==> src/rtl/psram_arbiter.sv <==
// psram_arbiter: round-robin arbiter sharing one PSRAM controller among NUM_REQ requesters.
// Optional WAIT-state timeout is compiled in when PSRAM_ARB_TIMEOUT_EN is defined.
module psram_arbiter #(
    parameter int NUM_REQ = 3,
    parameter int TIMEOUT = 1024
) (
    input  logic                   clk,
    input  logic                   rst_n,
    input  logic [NUM_REQ-1:0]     req_valid,
    input  logic [NUM_REQ-1:0]     req_rd_wr,
    input  logic [NUM_REQ*24-1:0]  req_addr,
    input  logic [NUM_REQ*32-1:0]  req_wdata,
    input  logic [NUM_REQ*3-1:0]   req_size,
    output logic [NUM_REQ-1:0]     req_gnt,
    output logic [NUM_REQ-1:0]     rsp_valid,
    output logic [31:0]            rsp_rdata,
    output logic                   rsp_err,
    output logic                   busy,
    output logic [23:0]            mem_addr,
    output logic [31:0]            mem_wdata,
    output logic [2:0]             mem_size,
    output logic                   mem_rd_wr,
    output logic                   mem_start,
    input  logic [31:0]            mem_rdata,
    input  logic                   mem_done
);

    localparam int IDX_W = $clog2(NUM_REQ);
    localparam int unsigned NUM_REQ_U = NUM_REQ;

    if (NUM_REQ < 2 || NUM_REQ > 8 || TIMEOUT < 1) begin : g_param_check
        $error("psram_arbiter: NUM_REQ must be 2..8 and TIMEOUT at least 1");
    end

    typedef enum logic [1:0] {
        S_IDLE,
        S_ISSUE,
        S_WAIT,
        S_RESP
    } state_t;

    state_t               state_reg;
    logic [IDX_W-1:0]     rr_ptr_reg;
    logic [IDX_W-1:0]     owner_reg;
    logic [23:0]          addr_reg;
    logic [31:0]          wdata_reg;
    logic [2:0]           size_reg;
    logic                 rd_wr_reg;
    logic [NUM_REQ-1:0]   req_gnt_reg;
    logic [NUM_REQ-1:0]   rsp_valid_reg;
    logic [31:0]          rsp_rdata_reg;
    logic                 busy_reg;
    logic                 mem_start_reg;

    logic [23:0]          addr_arr  [NUM_REQ];
    logic [31:0]          wdata_arr [NUM_REQ];
    logic [2:0]           size_arr  [NUM_REQ];

    for (genvar gi = 0; gi < NUM_REQ; gi++) begin : g_unpack
        assign addr_arr[gi]  = req_addr[gi*24 +: 24];
        assign wdata_arr[gi] = req_wdata[gi*32 +: 32];
        assign size_arr[gi]  = req_size[gi*3 +: 3];
    end

    function automatic logic [IDX_W-1:0] wrap_add(input logic [IDX_W-1:0] base,
                                                   input int unsigned off);
        int unsigned s;
        s = int'(base) + off;
        if (s >= NUM_REQ_U) begin
            s = s - NUM_REQ_U;
        end
        return s[IDX_W-1:0];
    endfunction

    function automatic logic [NUM_REQ-1:0] onehot(input logic [IDX_W-1:0] idx);
        logic [NUM_REQ-1:0] v;
        v = '0;
        v[idx] = 1'b1;
        return v;
    endfunction

    logic                 sel_found;
    logic [IDX_W-1:0]     sel_idx;
    logic [IDX_W-1:0]     cand;

    // Scan from the farthest offset down so the nearest set bit at/after rr_ptr wins.
    always_comb begin
        sel_found = 1'b0;
        sel_idx   = '0;
        cand      = '0;
        for (int i = NUM_REQ - 1; i >= 0; i--) begin
            cand = wrap_add(rr_ptr_reg, i);
            if (req_valid[cand]) begin
                sel_found = 1'b1;
                sel_idx   = cand;
            end
        end
    end

    logic [IDX_W-1:0] owner_next_ptr;
    assign owner_next_ptr = (owner_reg == IDX_W'(NUM_REQ - 1)) ? '0 : owner_reg + 1'b1;

`ifdef PSRAM_ARB_TIMEOUT_EN
    localparam int CNT_W = $clog2(TIMEOUT + 1);
    logic [CNT_W-1:0] wait_cnt_reg;
    logic             rsp_err_reg;
    assign rsp_err = rsp_err_reg;
`else
    assign rsp_err = 1'b0;
`endif

    always_ff @(posedge clk or negedge rst_n) begin
        if (!rst_n) begin
            state_reg     <= S_IDLE;
            rr_ptr_reg    <= '0;
            owner_reg     <= '0;
            addr_reg      <= '0;
            wdata_reg     <= '0;
            size_reg      <= '0;
            rd_wr_reg     <= 1'b0;
            req_gnt_reg   <= '0;
            rsp_valid_reg <= '0;
            rsp_rdata_reg <= '0;
            busy_reg      <= 1'b0;
            mem_start_reg <= 1'b0;
`ifdef PSRAM_ARB_TIMEOUT_EN
            wait_cnt_reg  <= '0;
            rsp_err_reg   <= 1'b0;
`endif
        end else begin
            req_gnt_reg   <= '0;
            rsp_valid_reg <= '0;
            mem_start_reg <= 1'b0;
            case (state_reg)
                S_IDLE: begin
                    if (sel_found) begin
                        owner_reg     <= sel_idx;
                        addr_reg      <= addr_arr[sel_idx];
                        wdata_reg     <= wdata_arr[sel_idx];
                        size_reg      <= size_arr[sel_idx];
                        rd_wr_reg     <= req_rd_wr[sel_idx];
                        req_gnt_reg   <= onehot(sel_idx);
                        mem_start_reg <= 1'b1;
                        busy_reg      <= 1'b1;
                        state_reg     <= S_ISSUE;
                    end
                end
                S_ISSUE: begin
                    state_reg <= S_WAIT;
`ifdef PSRAM_ARB_TIMEOUT_EN
                    wait_cnt_reg <= '0;
`endif
                end
                S_WAIT: begin
                    if (mem_done) begin
                        rsp_rdata_reg <= rd_wr_reg ? mem_rdata : 32'h0;
                        rsp_valid_reg <= onehot(owner_reg);
                        state_reg     <= S_RESP;
`ifdef PSRAM_ARB_TIMEOUT_EN
                        rsp_err_reg   <= 1'b0;
                    end else if (wait_cnt_reg == CNT_W'(TIMEOUT - 1)) begin
                        rsp_rdata_reg <= 32'h0;
                        rsp_err_reg   <= 1'b1;
                        rsp_valid_reg <= onehot(owner_reg);
                        state_reg     <= S_RESP;
                    end else begin
                        wait_cnt_reg  <= wait_cnt_reg + 1'b1;
`endif
                    end
                end
                S_RESP: begin
                    rr_ptr_reg <= owner_next_ptr;
                    busy_reg   <= 1'b0;
                    state_reg  <= S_IDLE;
                end
                default: begin
                    busy_reg  <= 1'b0;
                    state_reg <= S_IDLE;
                end
            endcase
        end
    end

    assign req_gnt   = req_gnt_reg;
    assign rsp_valid = rsp_valid_reg;
    assign rsp_rdata = rsp_rdata_reg;
    assign busy      = busy_reg;
    assign mem_addr  = addr_reg;
    assign mem_wdata = wdata_reg;
    assign mem_size  = size_reg;
    assign mem_rd_wr = rd_wr_reg;
    assign mem_start = mem_start_reg;

endmodule

==> config.mk <==
export PLATFORM = ihp-sg13g2
export DESIGN_NAME = psram_arbiter
export DESIGN_NICKNAME = d
export VERILOG_FILES = /design/src/rtl/psram_arbiter.sv
export SDC_FILE = /design/constraint.sdc
export NUM_CORES = 1
export LEC_CHECK = 0
export BUFFER_PORTS_ARGS = -buffer_cell sg13g2_buf_1
export CELL_PAD_IN_SITES_DETAIL_PLACEMENT = 1
export CELL_PAD_IN_SITES_GLOBAL_PLACEMENT = 2
export CORE_MARGIN = 25
export CORE_UTILIZATION = 35
export DETAILED_ROUTE_END_ITERATION = 8
export GPL_TIMING_DRIVEN = 1
export PLACE_DENSITY_LB_ADDON = 0.2
export SYNTH_ARGS = -nofsm -noshare
export SYNTH_HDL_FRONTEND = slang
export SYNTH_SLANG_ARGS = --single-unit
export TNS_END_PERCENT = 50
==> constraint.sdc <==
create_clock -name clk -period 1.9 [get_ports clk]
set_input_delay 0.095 -clock clk [delete_from_list [all_inputs] [get_ports clk]]
set_output_delay 0.095 -clock clk [all_outputs]
set_load 0.02 [all_outputs]
# Word-level counts from Yosys, hierarchy flattened
# Index checks and enable logic that the tools add are counted.
dict set report word_totals {
  inputBits 218
  wordCells 87
  ff_bits 106
  out_inout_bits 101
}
dict set report classes {
  magnitude_cmp 11
  addsub 6
  bitwise 1
  eq_ne 6
  muxes 43
  reduce_logical 8
}
# operator count
set op_table {}
lappend op_table {{$mux W32} 3}
lappend op_table {{$bmux W32 S2} 1}
lappend op_table {{$bmux W24 S2} 1}
lappend op_table {{$mux W24} 2}
lappend op_table {{$mux W2} 9}
lappend op_table {{$mux W3} 6}
lappend op_table {{$lt A2 B3 Y1 const B} 5}
lappend op_table {{$mux W1} 12}
lappend op_table {{$bmux W1 S2} 4}
lappend op_table {{$pmux W2 S4} 1}
lappend op_table {{$reduce_and A2 Y1} 4}
lappend op_table {{$bmux W3 S2} 1}
lappend op_table {{$eq A2 B2 Y1 const B} 3}
lappend op_table {{$ge A3 B2 Y1 const B} 2}
lappend op_table {{$sub A2 B2 Y2 const B} 3}
lappend op_table {{$demux W1 S2} 2}
lappend op_table {{$ge A2 B1 Y1 const B} 2}
lappend op_table {{$ne A2 B2 Y1 const B} 2}
lappend op_table {{$add A2 B1 Y3 const B} 1}
lappend op_table {{$add A2 B2 Y3 const B} 1}
lappend op_table {{$ge A3 B3 Y1 const B} 1}
lappend op_table {{$not A2 Y3} 1}
lappend op_table {{$add A2 B1 Y2 const B} 1}
lappend op_table {{$eq A2 B1 Y1 const B} 1}
lappend op_table {{other kinds (5)} 6}

# Longest topological paths before layout
# Gate-level depths: netlist of run 1.
dict set report depth {
  ltp_word 14
  mapped_depth 8
  ltp_nobuf 4
}

# Least setup slack after synthesis of run 1
# Ideal clock, no wire load.
dict set report synth_timing {
  kind {register to register}
  startpoint {register rr_ptr_reg[0]}
  endpoint {register addr_reg[21] (netlist: mem_addr[21])}
  slack_ns 0.880
  setup_ns 0.124
  t_arrival_ns 0.896
  path_stages_with_launch 8
  n_path_buf 3
  period_less_slack_ns 1.020
  required_ns 1.776
  path_cell_list {dfrbpq_1 buf_8 nor2b_2 o21ai_1 buf_8 buf_8 a21oi_1 or4_1}
}
dict set report synth_via {
  elab_chain_cells 12
  elab_cells_between_ends 28
  classes_between {add/sub: 5; order compare: 3; mux: 18; bitwise: 1; reduce/logical: 1}
}
# item line
set synth_rtl {}
lappend synth_rtl {{start: declaration} 43} ;# logic [IDX_W-1:0] rr_ptr_reg;
lappend synth_rtl {{start signal: assignment} 172} ;# rr_ptr_reg <= owner_next_ptr;
lappend synth_rtl {{$add A2 B2 Y3} 68} ;# s = int'(base) + off;
lappend synth_rtl {{$ge A3 B2 Y1 / $sub A2 B2 Y2 (equally long branches)} {69, 70}}
lappend synth_rtl {{$mux W2} 69} ;# if (s >= NUM_REQ_U) begin
lappend synth_rtl {{$bmux W1 S2} 93} ;# if (req_valid[cand]) begin
lappend synth_rtl {{$mux W1 (implied by the code)} 93}
lappend synth_rtl {{$mux W2 (3 in series)} 93}
lappend synth_rtl {{$not A2 Y3 (implied by the code)} 138} ;# addr_reg <= addr_arr[sel_idx];
lappend synth_rtl {{$bmux W24 S2} 138}
lappend synth_rtl {{$mux W24 (implied by the code) (2 in series)} 138}
lappend synth_rtl {{end signal: assignment} 138}
lappend synth_rtl {{end: declaration} 45} ;# logic [23:0] addr_reg;
# Parallel ways exist; a longest one is shown, timed or not. The select of a mux whose other input is x is not followed.
# A chain may end at the register's enable or synchronous reset.

# Worst setup path in the final report of run 1
dict set report layout_timing {
  startpoint {register rr_ptr_reg[0]}
  endpoint {register wdata_reg[9] (netlist: mem_wdata[9])}
}
dict set report layout_via {
  elab_chain_cells 12
  elab_cells_between_ends 28
  classes_between {add/sub: 5; order compare: 3; mux: 18; bitwise: 1; reduce/logical: 1}
}
# item line
set layout_rtl {}
lappend layout_rtl {{$add A2 B2 Y3} 68}
lappend layout_rtl {{$ge A3 B2 Y1 / $sub A2 B2 Y2 (equally long branches)} {69, 70}}
lappend layout_rtl {{$mux W2} 69}
lappend layout_rtl {{$bmux W1 S2} 93}
lappend layout_rtl {{$mux W1 (implied by the code)} 93}
lappend layout_rtl {{$mux W2 (3 in series)} 93}
lappend layout_rtl {{$not A2 Y3 (implied by the code)} 139} ;# wdata_reg <= wdata_arr[sel_idx];
lappend layout_rtl {{$bmux W32 S2} 139}
lappend layout_rtl {{$mux W32 (implied by the code) (2 in series)} 139}
lappend layout_rtl {{end signal: assignment} 139}
lappend layout_rtl {{end: declaration} 46} ;# logic [31:0] wdata_reg;
# Parallel ways exist; a longest one is shown, timed or not. The select of a mux whose other input is x is not followed.

==> results of run 1 <==
[critical path, stage by stage (launching register included)]
cell,delay (ns)
dfrbpq_1,0.25
nand3b_1,0.13
buf_2,0.17
buf_1,0.16
buf_1,0.21
nand3_1,0.15
nor4_1,0.13
or4_1,0.11
[power breakdown]
| part | switching (W) | total (W) | internal (W) |
|---|---|---|---|
| clock network | 0.000673 | 0.00194 | 0.00127 |
| logic | 0.00260 | 0.00434 | 0.00174 |
| registers | 0.000345 | 0.00465 | 0.00430 |
| total | 0.00362 | 0.0109 | 0.00731 |
[cell usage in the layout (no fill, tap or decap)]
cell | synthesis | routed
dfrbpq_1 | 106 | 106
xor2_1 | 1 | 1
nor4_1 | 61 | 61
buf_4 | 19 | 2
inv_4 | 1 | 1
nor2_2 | 3 | 3
buf_1 | 9 | 488
buf_8 | 86 | 6
tielo | 1 | 1
nor3_1 | 4 | 4
nand3b_1 | 2 | 2
dlygate4sd3_1 | 0 | 32
buf_2 | 12 | 22
a21oi_1 | 62 | 62
or4_1 | 60 | 60
nand2b_1 | 3 | 3
inv_1 | 3 | 9
a21o_1 | 3 | 3
buf_16 | 2 | 16
o21ai_1 | 38 | 38
and4_1 | 1 | 1
nand2_1 | 68 | 68
nor2b_1 | 54 | 54
or2_1 | 1 | 1
nand3_1 | 180 | 180
a221oi_1 | 61 | 61
nor2b_2 | 9 | 9
nor2_1 | 3 | 3
[metrics by stage]
stage | std cells | worst slack, ns | total power, W | instance area (µm²) | hold slack [ns]
floorplan | 854 | 0.880 | 0.00809 | 14100 | 0.189
global placement | 1242 | 0.456 | 0.00896 | 15400 | 0.266
detailed placement | 1242 | 0.453 | 0.00901 | 15400 | 0.270
CTS | 1297 | 0.451 | 0.0110 | 16700 | 0.0516
global route | 1297 | 0.326 | 0.0116 | 16700 | 0.0575
finish | 1297 | 0.469 | 0.0109 | 16700 | 0.0615
[area by class of cell]
class,instances,area [µm²],area share
Tie cell,1,7.26,0.000435
Timing Repair Buffer,549,4410,0.264
Multi-Input combinational cell,614,6280,0.376
Clock inverter,6,32.7,0.00196
Inverter,4,27.2,0.00163
Clock buffer,17,749,0.0449
Sequential cell,106,5190,0.311
[kinds of logic (layout without fill, tap and decap cells)]
group	after synthesis	after routing	synth area share
AOI/OAI and AO/OA	164	164	0.130
xor gates and xnor gates	1	1	0.00103
buffers and inverters	133	576	0.185
DFF	106	106	0.369
other	1	1	0.000515
and+or+nand+nor	449	449	0.315
[routing by layer]
layer	track usage	vias to the layer above	part of all wire
Metal3	0.163	95	0.48
Metal4	0	0	0.010
Metal5	0	-	0
Metal2	0.230	3874	0.51
Metal1	-	4154	-
[worst paths after layout]
path	to	cells after the start
min reg2reg	rsp_rdata[14]$_DFFE_PN0P_	2
max in group asynchronous	mem_addr[16]$_DFFE_PN0P_	4
max	mem_wdata[9]$_DFFE_PN0P_	7
min in group asynchronous	mem_wdata[10]$_DFFE_PN0P_	2
min	req_gnt[0]$_DFF_PN0_	2
max reg2reg	mem_wdata[9]$_DFFE_PN0P_	7
==> metrics.md, run 1 <==
| Metric | Value |
|---|---|
| Final Max Tran Viols | `0` |
| WL Metal3 | `22.3 mm` |
| Status | `finished with violations` |
| Via count | `roughly 8000` |
| Largest net degree at the start of global routing | `17` |
| Crit path launch type | `flop` |
| Worst Tran Pin Value | `0.293 ns` |
| Routed WL | `46.9 mm` |
| Crit path DAT | `1.62 ns` |
| Most frequent cell after synthesis | `nand3_1` |
| Final hold violation count | `0` |
| Failing checks | `max-fanout violations` |
| Die width | `251 µm` |
| # Post-CTS Setup Buffers | `0` |
| Initial drt markers | `434` |
| GR Util All Layers | `0.0967` |
| DR WL/cell | `36.2 µm` |
| Boundary Pins | `319` |
| Clock sink total | `about 110` |
| RSZ-0062 raised after global routing | `false` |
| Pleak | `1380 nW` |
| Post-synth top cells | `nand3_1 (180), dfrbpq_1 (106), buf_8 (86)` |
| Total of max-cap violations | `0` |
| CP Capture Type | `flop` |
| Mapped Cells | `854` |
| Max-slew headroom | `0.883` |
| Peak VDD IR | `around 0.015 V` |
| Worst hold start | `req_valid[0]` |
| Diodes inserted | `0` |
| Crit-path max FO | `8` |
| Global placement routability congestion | `around 0.62` |
| Die Y | `approximately 250 µm` |
| Period utilisation layout | `0.753` |
| DP HPWL | `39.5 mm` |
| Grt ovf | `0` |
| Worst R2R Setup Slack | `between 0.4 and 0.5 ns` |
| Row Count | `52` |
| Tightest Hold Check Type | `input port to flop` |
| Vias in the first global route | `about 8900` |
| Worst-Skew Late Latency | `0.30 ns` |
| Top_reg_cell synth | `dfrbpq_1` |
| Post-synthesis sequential area ratio | `0.369` |
| CP Class | `flop to flop` |
| Post-route Metal2 wirelength | `between 20 and 25 mm` |
| Clock root cell | `buf_8` |
| # setup viols final | `0` |
| Clk buf depth | `2` |
| Share of cells above drive strength 1 | `0.0455` |
| Register bit total from synthesis | `about 110` |
| Syn Nets | `1072` |
| Library cells used by synthesis | `28` |
| Top cells by area, synth | `dfrbpq_1 (37%), buf_8 (14%), nand3_1 (12%)` |
| Area of the core | `between 0.03 and 0.04 mm²` |
| Top-area cell type share of the netlist area | `0.369` |
| Metal4 WL | `485 µm` |
| Layout area overhead | `18.5%` |
| Fin util | `0.424` |
| Vias per cell | `~6.3` |
| Synthesized area | `0.0141 mm²` |
| DR pass1 iterations | `4` |
| Fillers | `2915` |
| Die area | `0.0628 mm²` |
| Min cycle time layout | `between 1 and 1.5 ns` |
| PD cells | `654 mW/mm²` |
| Hold buffers post-CTS | `32` |
| Tap cells | `0` |
| Post-CTS sizing | `0` |
| Synth Warn # | `1` |
| Mean Syn Cell Area | `~16 µm²` |
| Top cell type by total area after synthesis | `dfrbpq_1` |
| Worst-path clk slew | `0.03 ns` |
| Final #Nets | `about 1500` |
| DRC | `0` |
| First-pass GRT wire length | `67.9 mm` |
| Critical Path Start | `rr_ptr_reg[0]$_DFFE_PN0P_` |
| Fmax | `~700 MHz` |
| Max-fanout violation count | `1` |
| CTS buffer count | `17` |
| CTS tree | `built` |
| Critical path data required time | `between 2 and 2.5 ns` |
| Setup TNS | `0 ns` |
| ANT nets after route | `0` |
| Clock Skew | `0.00459 ns` |
| Initial Utilization | `0.358` |
| RR Startpoint | `rr_ptr_reg[0]$_DFFE_PN0P_` |
| H-tree Lvls | `4` |
| Initial antenna violation count | `0` |
| Input/output buffers | `317` |
Power figures use the tool's default switching activity.
==> run 2: changes to the inputs <==
Settings changed: ABC_AREA from default to 1, CORE_UTILIZATION 35 to 25.
Clock period 1.9 ns to 1.3 ns, I/O delays scaled along.
==> run 2 against run 1 <==
Against the previous run:
- the flow still finishes with violations (max-fanout violations)
- clock skew up 0.0095 ns
- sequential power grew 52%
- sequential cell count unchanged
- via count shrank 20%
- critical path type unchanged
- critical endpoint is now mem_wdata[26]$_DFFE_PN0P_
==> metrics.md, run 2 <==
| Metric | Value |
|---|---|
| Peak VDD IR | `0.0199 V (+31%)` |
| CP top delay family | `simple AND/OR/NAND/NOR gates` |
| Synthesized area | `0.0105 mm² (-25%)` |
| Initial Utilization | `0.256 (-0.102)` |
| Dpl ws | `0.00964 ns (-0.443 ns)` |
| DR WL/cell | `30.9 µm (-14%)` |
| PD cells | `1030 mW/mm² (+57%)` |
| DRC | `0 (unchanged)` |
| Share of cells above drive strength 1 | `0.112 (+0.0667)` |
| Mean Syn Cell Area | `14.6 µm² (-11%)` |
| H-tree Lvls | `4 (unchanged)` |
| Area of the core | `0.0410 mm² (+4.1%)` |
| ANT nets after route | `0 (unchanged)` |
| Period utilisation layout | `0.962 (+0.209)` |
| Row Count | `53 (+1.9%)` |
| Top cells by area, synth | `dfrbpq_1 (49%), nand3_1 (13%), inv_1 (8.2%)` |
| Fmax | `800 MHz (+14%)` |
| Fin util | `0.393 (-0.0317)` |
| Flop pwr share | `0.428 (+0.003)` |
| Post-route cell area | `0.0161 mm² (-3.7%)` |
| Clock Skew | `0.0141 ns (+0.00952 ns)` |
| Top_reg_cell synth | `dfrbpq_1` |
| RR Startpoint | `rr_ptr_reg[0]$_DFFE_PN0P_` |
| DR pass1 iterations | `4 (unchanged)` |
| # setup viols final | `0 (unchanged)` |
| First-pass GRT wire length | `56.2 mm (-17%)` |
| Status | `finished with violations` |
| Input/output buffers | `317 (unchanged)` |
| Critical path data required time | `1.49 ns (-0.60 ns)` |
| Failing checks | `max-fanout violations` |
| Worst-path clk slew | `0.03 ns (about the same)` |
| Fillers | `3017 (+3.5%)` |
| Placed cell areas | `0.0132 mm² (-14%)` |
| Logic pwr share | `0.397 (about the same)` |
| Post-synth top cells | `inv_1 (158), nand3_1 (154), dfrbpq_1 (106)` |
| Total power draw | `0.0165 W (+51%)` |
| Largest net degree at the start of global routing | `17 (unchanged)` |
| Die width | `255 µm (+1.7%)` |
| Top cell type by total area after synthesis | `dfrbpq_1` |
| Total of max-cap violations | `0 (unchanged)` |
| Final WS setup | `0.0492 ns (-0.420 ns)` |
| Buf+Inv Stages, Crit Path | `3 (unchanged)` |
| Tap cells | `0 (unchanged)` |
| Vias in the first global route | `7328 (-18%)` |
| Min Hold Slack | `0.0143 ns (-0.0472 ns)` |
| Syn Nets | `936 (-13%)` |
| Global placement routability congestion | `0.579 (-7.1%)` |
| Routed WL | `38.3 mm (-18%)` |
| Vias per cell | `5.22 (-17%)` |
| CTS buffer count | `17 (unchanged)` |
| Diodes inserted | `0 (unchanged)` |
| Die area | `0.0650 mm² (+3.5%)` |
| Max-fanout violation count | `1 (unchanged)` |
| Post-synthesis sequential area ratio | `0.494 (+0.126)` |
| Register bit total from synthesis | `106 (unchanged)` |
| CP Class | `flop to flop` |
| Total internal power | `0.0111 W (+51%)` |
| Worst hold start | `req_wdata[40]` |
| Clock root cell | `buf_8` |
| Clock sink total | `106 (unchanged)` |
| Crit path DAT | `1.44 ns (-0.18 ns)` |
| Synth Warn # | `1 (unchanged)` |
| Worst Tran Pin Value | `0.249 ns (-0.0437 ns)` |
| Critical Path Start | `rr_ptr_reg[0]$_DFFE_PN0P_` |
| RSZ-0062 raised after global routing | `true` |
| Initial antenna violation count | `0 (unchanged)` |
| Via count | `6466 (-20%)` |
| Max-slew headroom | `0.901 (+0.0174)` |
| Final #Nets | `1453 (-3.8%)` |
| Crit-path cells | `xnor2_1, nand2_2, nand2_1, nand3_1, buf_4, nand2_2, buf_1, buf_1, nand2_2, nand3_1, nand2_1` |
| Layout area overhead | `53.1%` |
| Worst-Skew Late Latency | `0.31 ns (about the same)` |
| Commonest non-fill, non-tap cell in the layout | `buf_1` |
| Crit-path max FO | `5 (-3)` |
| DP HPWL | `31.2 mm (-21%)` |
| Top-area cell type share of the netlist area | `0.494 (+0.126)` |
| Boundary Pins | `319 (unchanged)` |
| Die Y | `255 µm (+1.7%)` |
| Library cells used by synthesis | `24 (-14%)` |
| Crit path launch type | `flop` |
| Worst path max stage delay | `0.21 ns (-0.04 ns)` |
| GR Util All Layers | `0.0776 (-0.0191)` |
| Min cycle time layout | `1.25 ns (-0.180 ns)` |
| Clock Power Share | `0.174 (-0.004)` |
| Sw Share | `0.330 (-0.00106)` |
| CTS tree | `built` |
| Most frequent cells in the layout | `buf_1 (378), inv_1 (163), nand3_1 (154), dlygate4sd3_1 (123), dfrbpq_1 (104)` |
| Final Max Tran Viols | `0 (unchanged)` |
| Initial drt markers | `254 (-41%)` |
| Most frequent cell after synthesis | `inv_1` |
| CP Capture Type | `flop` |
| Mapped Cells | `718 (-16%)` |
| Grt ovf | `0 (unchanged)` |
| Final hold violation count | `0 (unchanged)` |
| Net switching power figure | `0.00545 W (+51%)` |
| Crit-path slowest cell | `dfrbpq_2` |
| Clk buf depth | `2 (unchanged)` |
| Crit path top cell by count | `nand2_2` |
| Tightest Hold Check Type | `input port to flop` |
| Pleak | `1550 nW (+13%)` |
==> run 2: worst paths after layout <==
kind                                                  end  slack (ns)  depth (start not counted)
max in group asynchronous       rsp_rdata[19]$_DFFE_PN0P_        0.74                          3
worst max-delay path            mem_wdata[26]$_DFFE_PN0P_        0.05                         11
worst min register to register     rsp_valid[1]$_DFF_PN0_        0.28                          1
min in group asynchronous        rsp_rdata[4]$_DFFE_PN0P_        0.10                          1
worst min-delay path             mem_wdata[8]$_DFFE_PN0P_        0.01                          5
worst max register to register  mem_wdata[26]$_DFFE_PN0P_        0.05                         11
==> run 2: timing repair <==
action / 4_1_cts / 5_1_grt
hold endpoints to repair: 92 / 0
setup buffers: 0 / 6
gates resized for setup: 0 / 21
hold buffers: 123 / 0
setup endpoints to repair: 0 / 54
==> run 2: layout make-up <==
| type | instances | area (µm²) | share of cell area |
|---|---|---|---|
| tie | 1 | 7.26 | 0.000451 |
| multi-input combinational | 398 | 3740 | 0.232 |
| inverter | 160 | 876 | 0.0545 |
| clock buffer | 17 | 749 | 0.0466 |
| clock inverter | 6 | 32.7 | 0.00203 |
| timing repair buffer | 551 | 5490 | 0.341 |
| sequential | 106 | 5200 | 0.323 |
==> run 2: layer usage <==
layer,GRT usage,up-vias,routed length (µm)
Metal5,0,-,0
Metal4,0,2,448
Metal3,0.126,45,17400
Metal2,0.190,3000,20500
Metal1,-,3419,-
==> run 2: kinds of logic (layout without fill, tap and decap cells) <==
logic type / after synthesis / count (layout) / synth area share
simple gates: 296 / 296 / 0.255
buf+inv: 213 / 734 / 0.150
flops: 106 / 106 / 0.494
compound gates: 101 / 101 / 0.0986
other cells: 1 / 1 / 0.000691
xor+xnor: 1 / 1 / 0.00138
==> run 2: tightest hold or removal path, delay by kind of cell <==
kind | cells | cell delay [ns]
AND/OR/NAND/NOR | 3 | 0.12
buffers and inverters | 2 | 0.09
==> run 2: power groups by stage <==
stage               clock, W  sequential, W  combinational, W
floorplan                  0        0.00780           0.00343
global placement           0        0.00709           0.00627
detailed placement         0        0.00711           0.00628
CTS                  0.00296        0.00708           0.00652
global route         0.00309        0.00721           0.00733
finish               0.00288        0.00708           0.00657
==> run 2: stage by stage <==
stage	instances	setup TNS, ns
after global routing	1239	-0.197
after global placement	1087	0
after CTS	1233	0
final	1239	0
after detailed placement	1087	0
after floorplan	718	0
==> run 3: changes to the inputs <==
Settings changed: MAX_ROUTING_LAYER from default to Metal4.
==> run 3 against run 2 <==
Against the previous run:
- the flow still finishes with violations (max-fanout violations)
- first-iteration DRC count grew 2.8%
- via count hardly changed
- routed wire length up 0.10%
- core utilization increased by 0.084 points
- die area did not move
==> metrics.md, run 3 (synthesized netlist as in run 2, its figures left out) <==
| Metric | Value |
|---|---|
| Commonest non-fill, non-tap cell in the layout | `buf_1` |
| Sw Share | `0.329 (-0.000448)` |
| Final Max Tran Viols | `0 (unchanged)` |
| Metal4 WL | `344 µm (-23%)` |
| Failing checks | `max-fanout violations` |
| Pleak | `1550 nW (about the same)` |
| Setup TNS | `0 ns (unchanged)` |
| Worst-Skew Late Latency | `0.31 ns (about the same)` |
| CP Capture Type | `flop` |
| Vias per cell | `5.21 (-0.16%)` |
| Initial antenna violation count | `0 (unchanged)` |
| RSZ-0062 raised after global routing | `true` |
| Tightest Hold Check Type | `input port to flop` |
| CTS tree | `built` |
| Die Y | `255 µm (unchanged)` |
| Tap cells | `0 (unchanged)` |
| Area of the multi-input gates | `0.00374 mm² (unchanged)` |
| Crit path launch type | `flop` |
| Layout area overhead | `53.4%` |
| GR Util All Layers | `0.107 (+0.0298)` |
| Flop pwr share | `0.428 (about the same)` |
| DR WL/cell | `30.9 µm (about the same)` |
| Crit-path max FO | `5 (unchanged)` |
| Max-fanout violation count | `1 (unchanged)` |
| Clock root cell | `buf_8` |
| Status | `finished with violations` |
| Fin util | `0.394 (+0.000842)` |
| Fmax | `798 MHz (-0.19%)` |
| Net switching power figure | `0.00545 W (about the same)` |
| Total internal power | `0.0111 W (+0.17%)` |
| Vias in the first global route | `7395 (+0.91%)` |
| Logic pwr share | `0.398 (about the same)` |
| Peak VDD IR | `0.0197 V (-0.89%)` |
| Routed WL | `38.4 mm (+0.10%)` |
| Final #Nets | `1454 (+0.069%)` |
| Most frequent cells in the layout | `buf_1 (376), inv_1 (163), nand3_1 (154), dlygate4sd3_1 (124), dfrbpq_1 (104)` |
| CP Class | `flop to flop` |
| Min cycle time layout | `1.25 ns (+0.00240 ns)` |
| PD cells | `1030 mW/mm² (-0.11%)` |
| ANT nets after route | `0 (unchanged)` |
| Total of max-cap violations | `0 (unchanged)` |
| Boundary Pins | `319 (unchanged)` |
| Largest net degree at the start of global routing | `17 (unchanged)` |
| Die width | `255 µm (unchanged)` |
| Share of cells above drive strength 1 | `0.114 (+0.00152)` |
| Clock sink total | `106 (unchanged)` |
| Critical path data required time | `1.49 ns (about the same)` |
| Initial drt markers | `261 (+2.8%)` |
| FF/Latch Area | `0.00520 mm² (unchanged)` |
| Post-route Metal2 wirelength | `20.6 mm (+0.62%)` |
| DRC | `0 (unchanged)` |
| Clk buf depth | `2 (unchanged)` |
| Area of the core | `0.0410 mm² (unchanged)` |
| Final hold violation count | `0 (unchanged)` |
| Die area | `0.0650 mm² (unchanged)` |
| Via count | `6461 (-0.077%)` |
| Row Count | `53 (unchanged)` |
| Diodes inserted | `0 (unchanged)` |
| H-tree Lvls | `4 (unchanged)` |
| Global placement routability congestion | `0.725 (+25%)` |
| Grt ovf | `0 (unchanged)` |
| # setup viols final | `0 (unchanged)` |
| Worst Tran Pin Value | `0.250 ns (+0.000563 ns)` |
| Input/output buffers | `317 (unchanged)` |
| WL Metal3 | `17.4 mm (about the same)` |
| Clock Power Share | `0.174 (about the same)` |
| Initial Utilization | `0.256 (unchanged)` |
| Max-slew headroom | `0.900 (about the same)` |
| DP HPWL | `31.2 mm (unchanged)` |
| Worst-path clk slew | `0.03 ns (about the same)` |
| First-pass GRT wire length | `56.3 mm (+0.26%)` |
| Crit path DAT | `1.44 ns (about the same)` |
| Period utilisation layout | `0.964 (+0.00185)` |
| Fillers | `3015 (-0.066%)` |
| DR pass1 iterations | `4 (unchanged)` |
| CTS buffer count | `17 (unchanged)` |
| Clock Skew | `0.0133 ns (-0.000845 ns)` |
==> run 3: area by class of cell <==
class                           count  share of cell area
Clock inverter                      6             0.00203
Tie cell                            1            0.000450
Inverter                          160              0.0544
Timing Repair Buffer              552               0.343
Sequential cell                   106               0.322
Multi-Input combinational cell    398               0.232
Clock buffer                       17              0.0465
==> run 3: layer usage <==
metal	GRT usage	share of wire	vias to the layer above
Metal3	0.126	0.45	46
Metal1	-	-	3421
Metal4	0	0.0090	0
Metal2	0.191	0.54	2994
Metal5	-	0	-
==> run 3: worst paths after layout <==
| kind | startpoint | endpoint | slack [ns] | depth (start not counted) |
|---|---|---|---|---|
| max reg2reg | rr_ptr_reg[0]$_DFFE_PN0P_ | mem_wdata[26]$_DFFE_PN0P_ | 0.05 | 11 |
| max | rr_ptr_reg[0]$_DFFE_PN0P_ | mem_wdata[26]$_DFFE_PN0P_ | 0.05 | 11 |
| min reg2reg | owner_reg[1]$_DFFE_PN0P_ | rsp_valid[1]$_DFF_PN0_ | 0.28 | 1 |
| min | req_wdata[40] | mem_wdata[8]$_DFFE_PN0P_ | 0.02 | 5 |
| max in group asynchronous | rst_n | rsp_rdata[26]$_DFFE_PN0P_ | 0.74 | 3 |
| min in group asynchronous | rst_n | rsp_rdata[4]$_DFFE_PN0P_ | 0.10 | 1 |
==> run 3: per-stage QoR <==
stage	setup slack, ns	cell area [µm²]	hold slack [ns]	total power [W]	std cells
6_report	0.0468	16100	0.0156	0.0165	1240
5_1_grt	-0.0309	16100	0.000570	0.0177	1240
4_1_cts	0.00691	16000	0.00135	0.0166	1233
3_5_place_dp	0.00964	13200	0.237	0.0134	1087
3_3_place_gp	0.0469	13200	0.236	0.0134	1087
2_1_floorplan	0.260	10500	0.162	0.0112	718
==> run 3: power groups by stage <==
stage	clock, W	combinational (W)	sequential, W
3_3_place_gp	0	0.00627	0.00709
5_1_grt	0.00309	0.00736	0.00721
4_1_cts	0.00296	0.00652	0.00708
3_5_place_dp	0	0.00628	0.00711
6_report	0.00288	0.00659	0.00708
2_1_floorplan	0	0.00343	0.00780
==> run 3: timing repair <==
action,4_1_cts,5_1_grt
endpoints found under the hold margin,92,1
gates resized for setup,0,25
hold buffers,123,1
endpoints found under the setup margin,0,54
setup buffers,0,6
==> run 3: critical path: stages, from the launching register on <==
cell,delay [ns]
dfrbpq_2,0.21
xnor2_1,0.16
nand2_2,0.08
nand2_1,0.05
nand3_1,0.08
buf_4,0.10
nand2_2,0.08
buf_1,0.09
buf_1,0.15
nand2_2,0.07
nand3_1,0.05
nand2_1,0.04
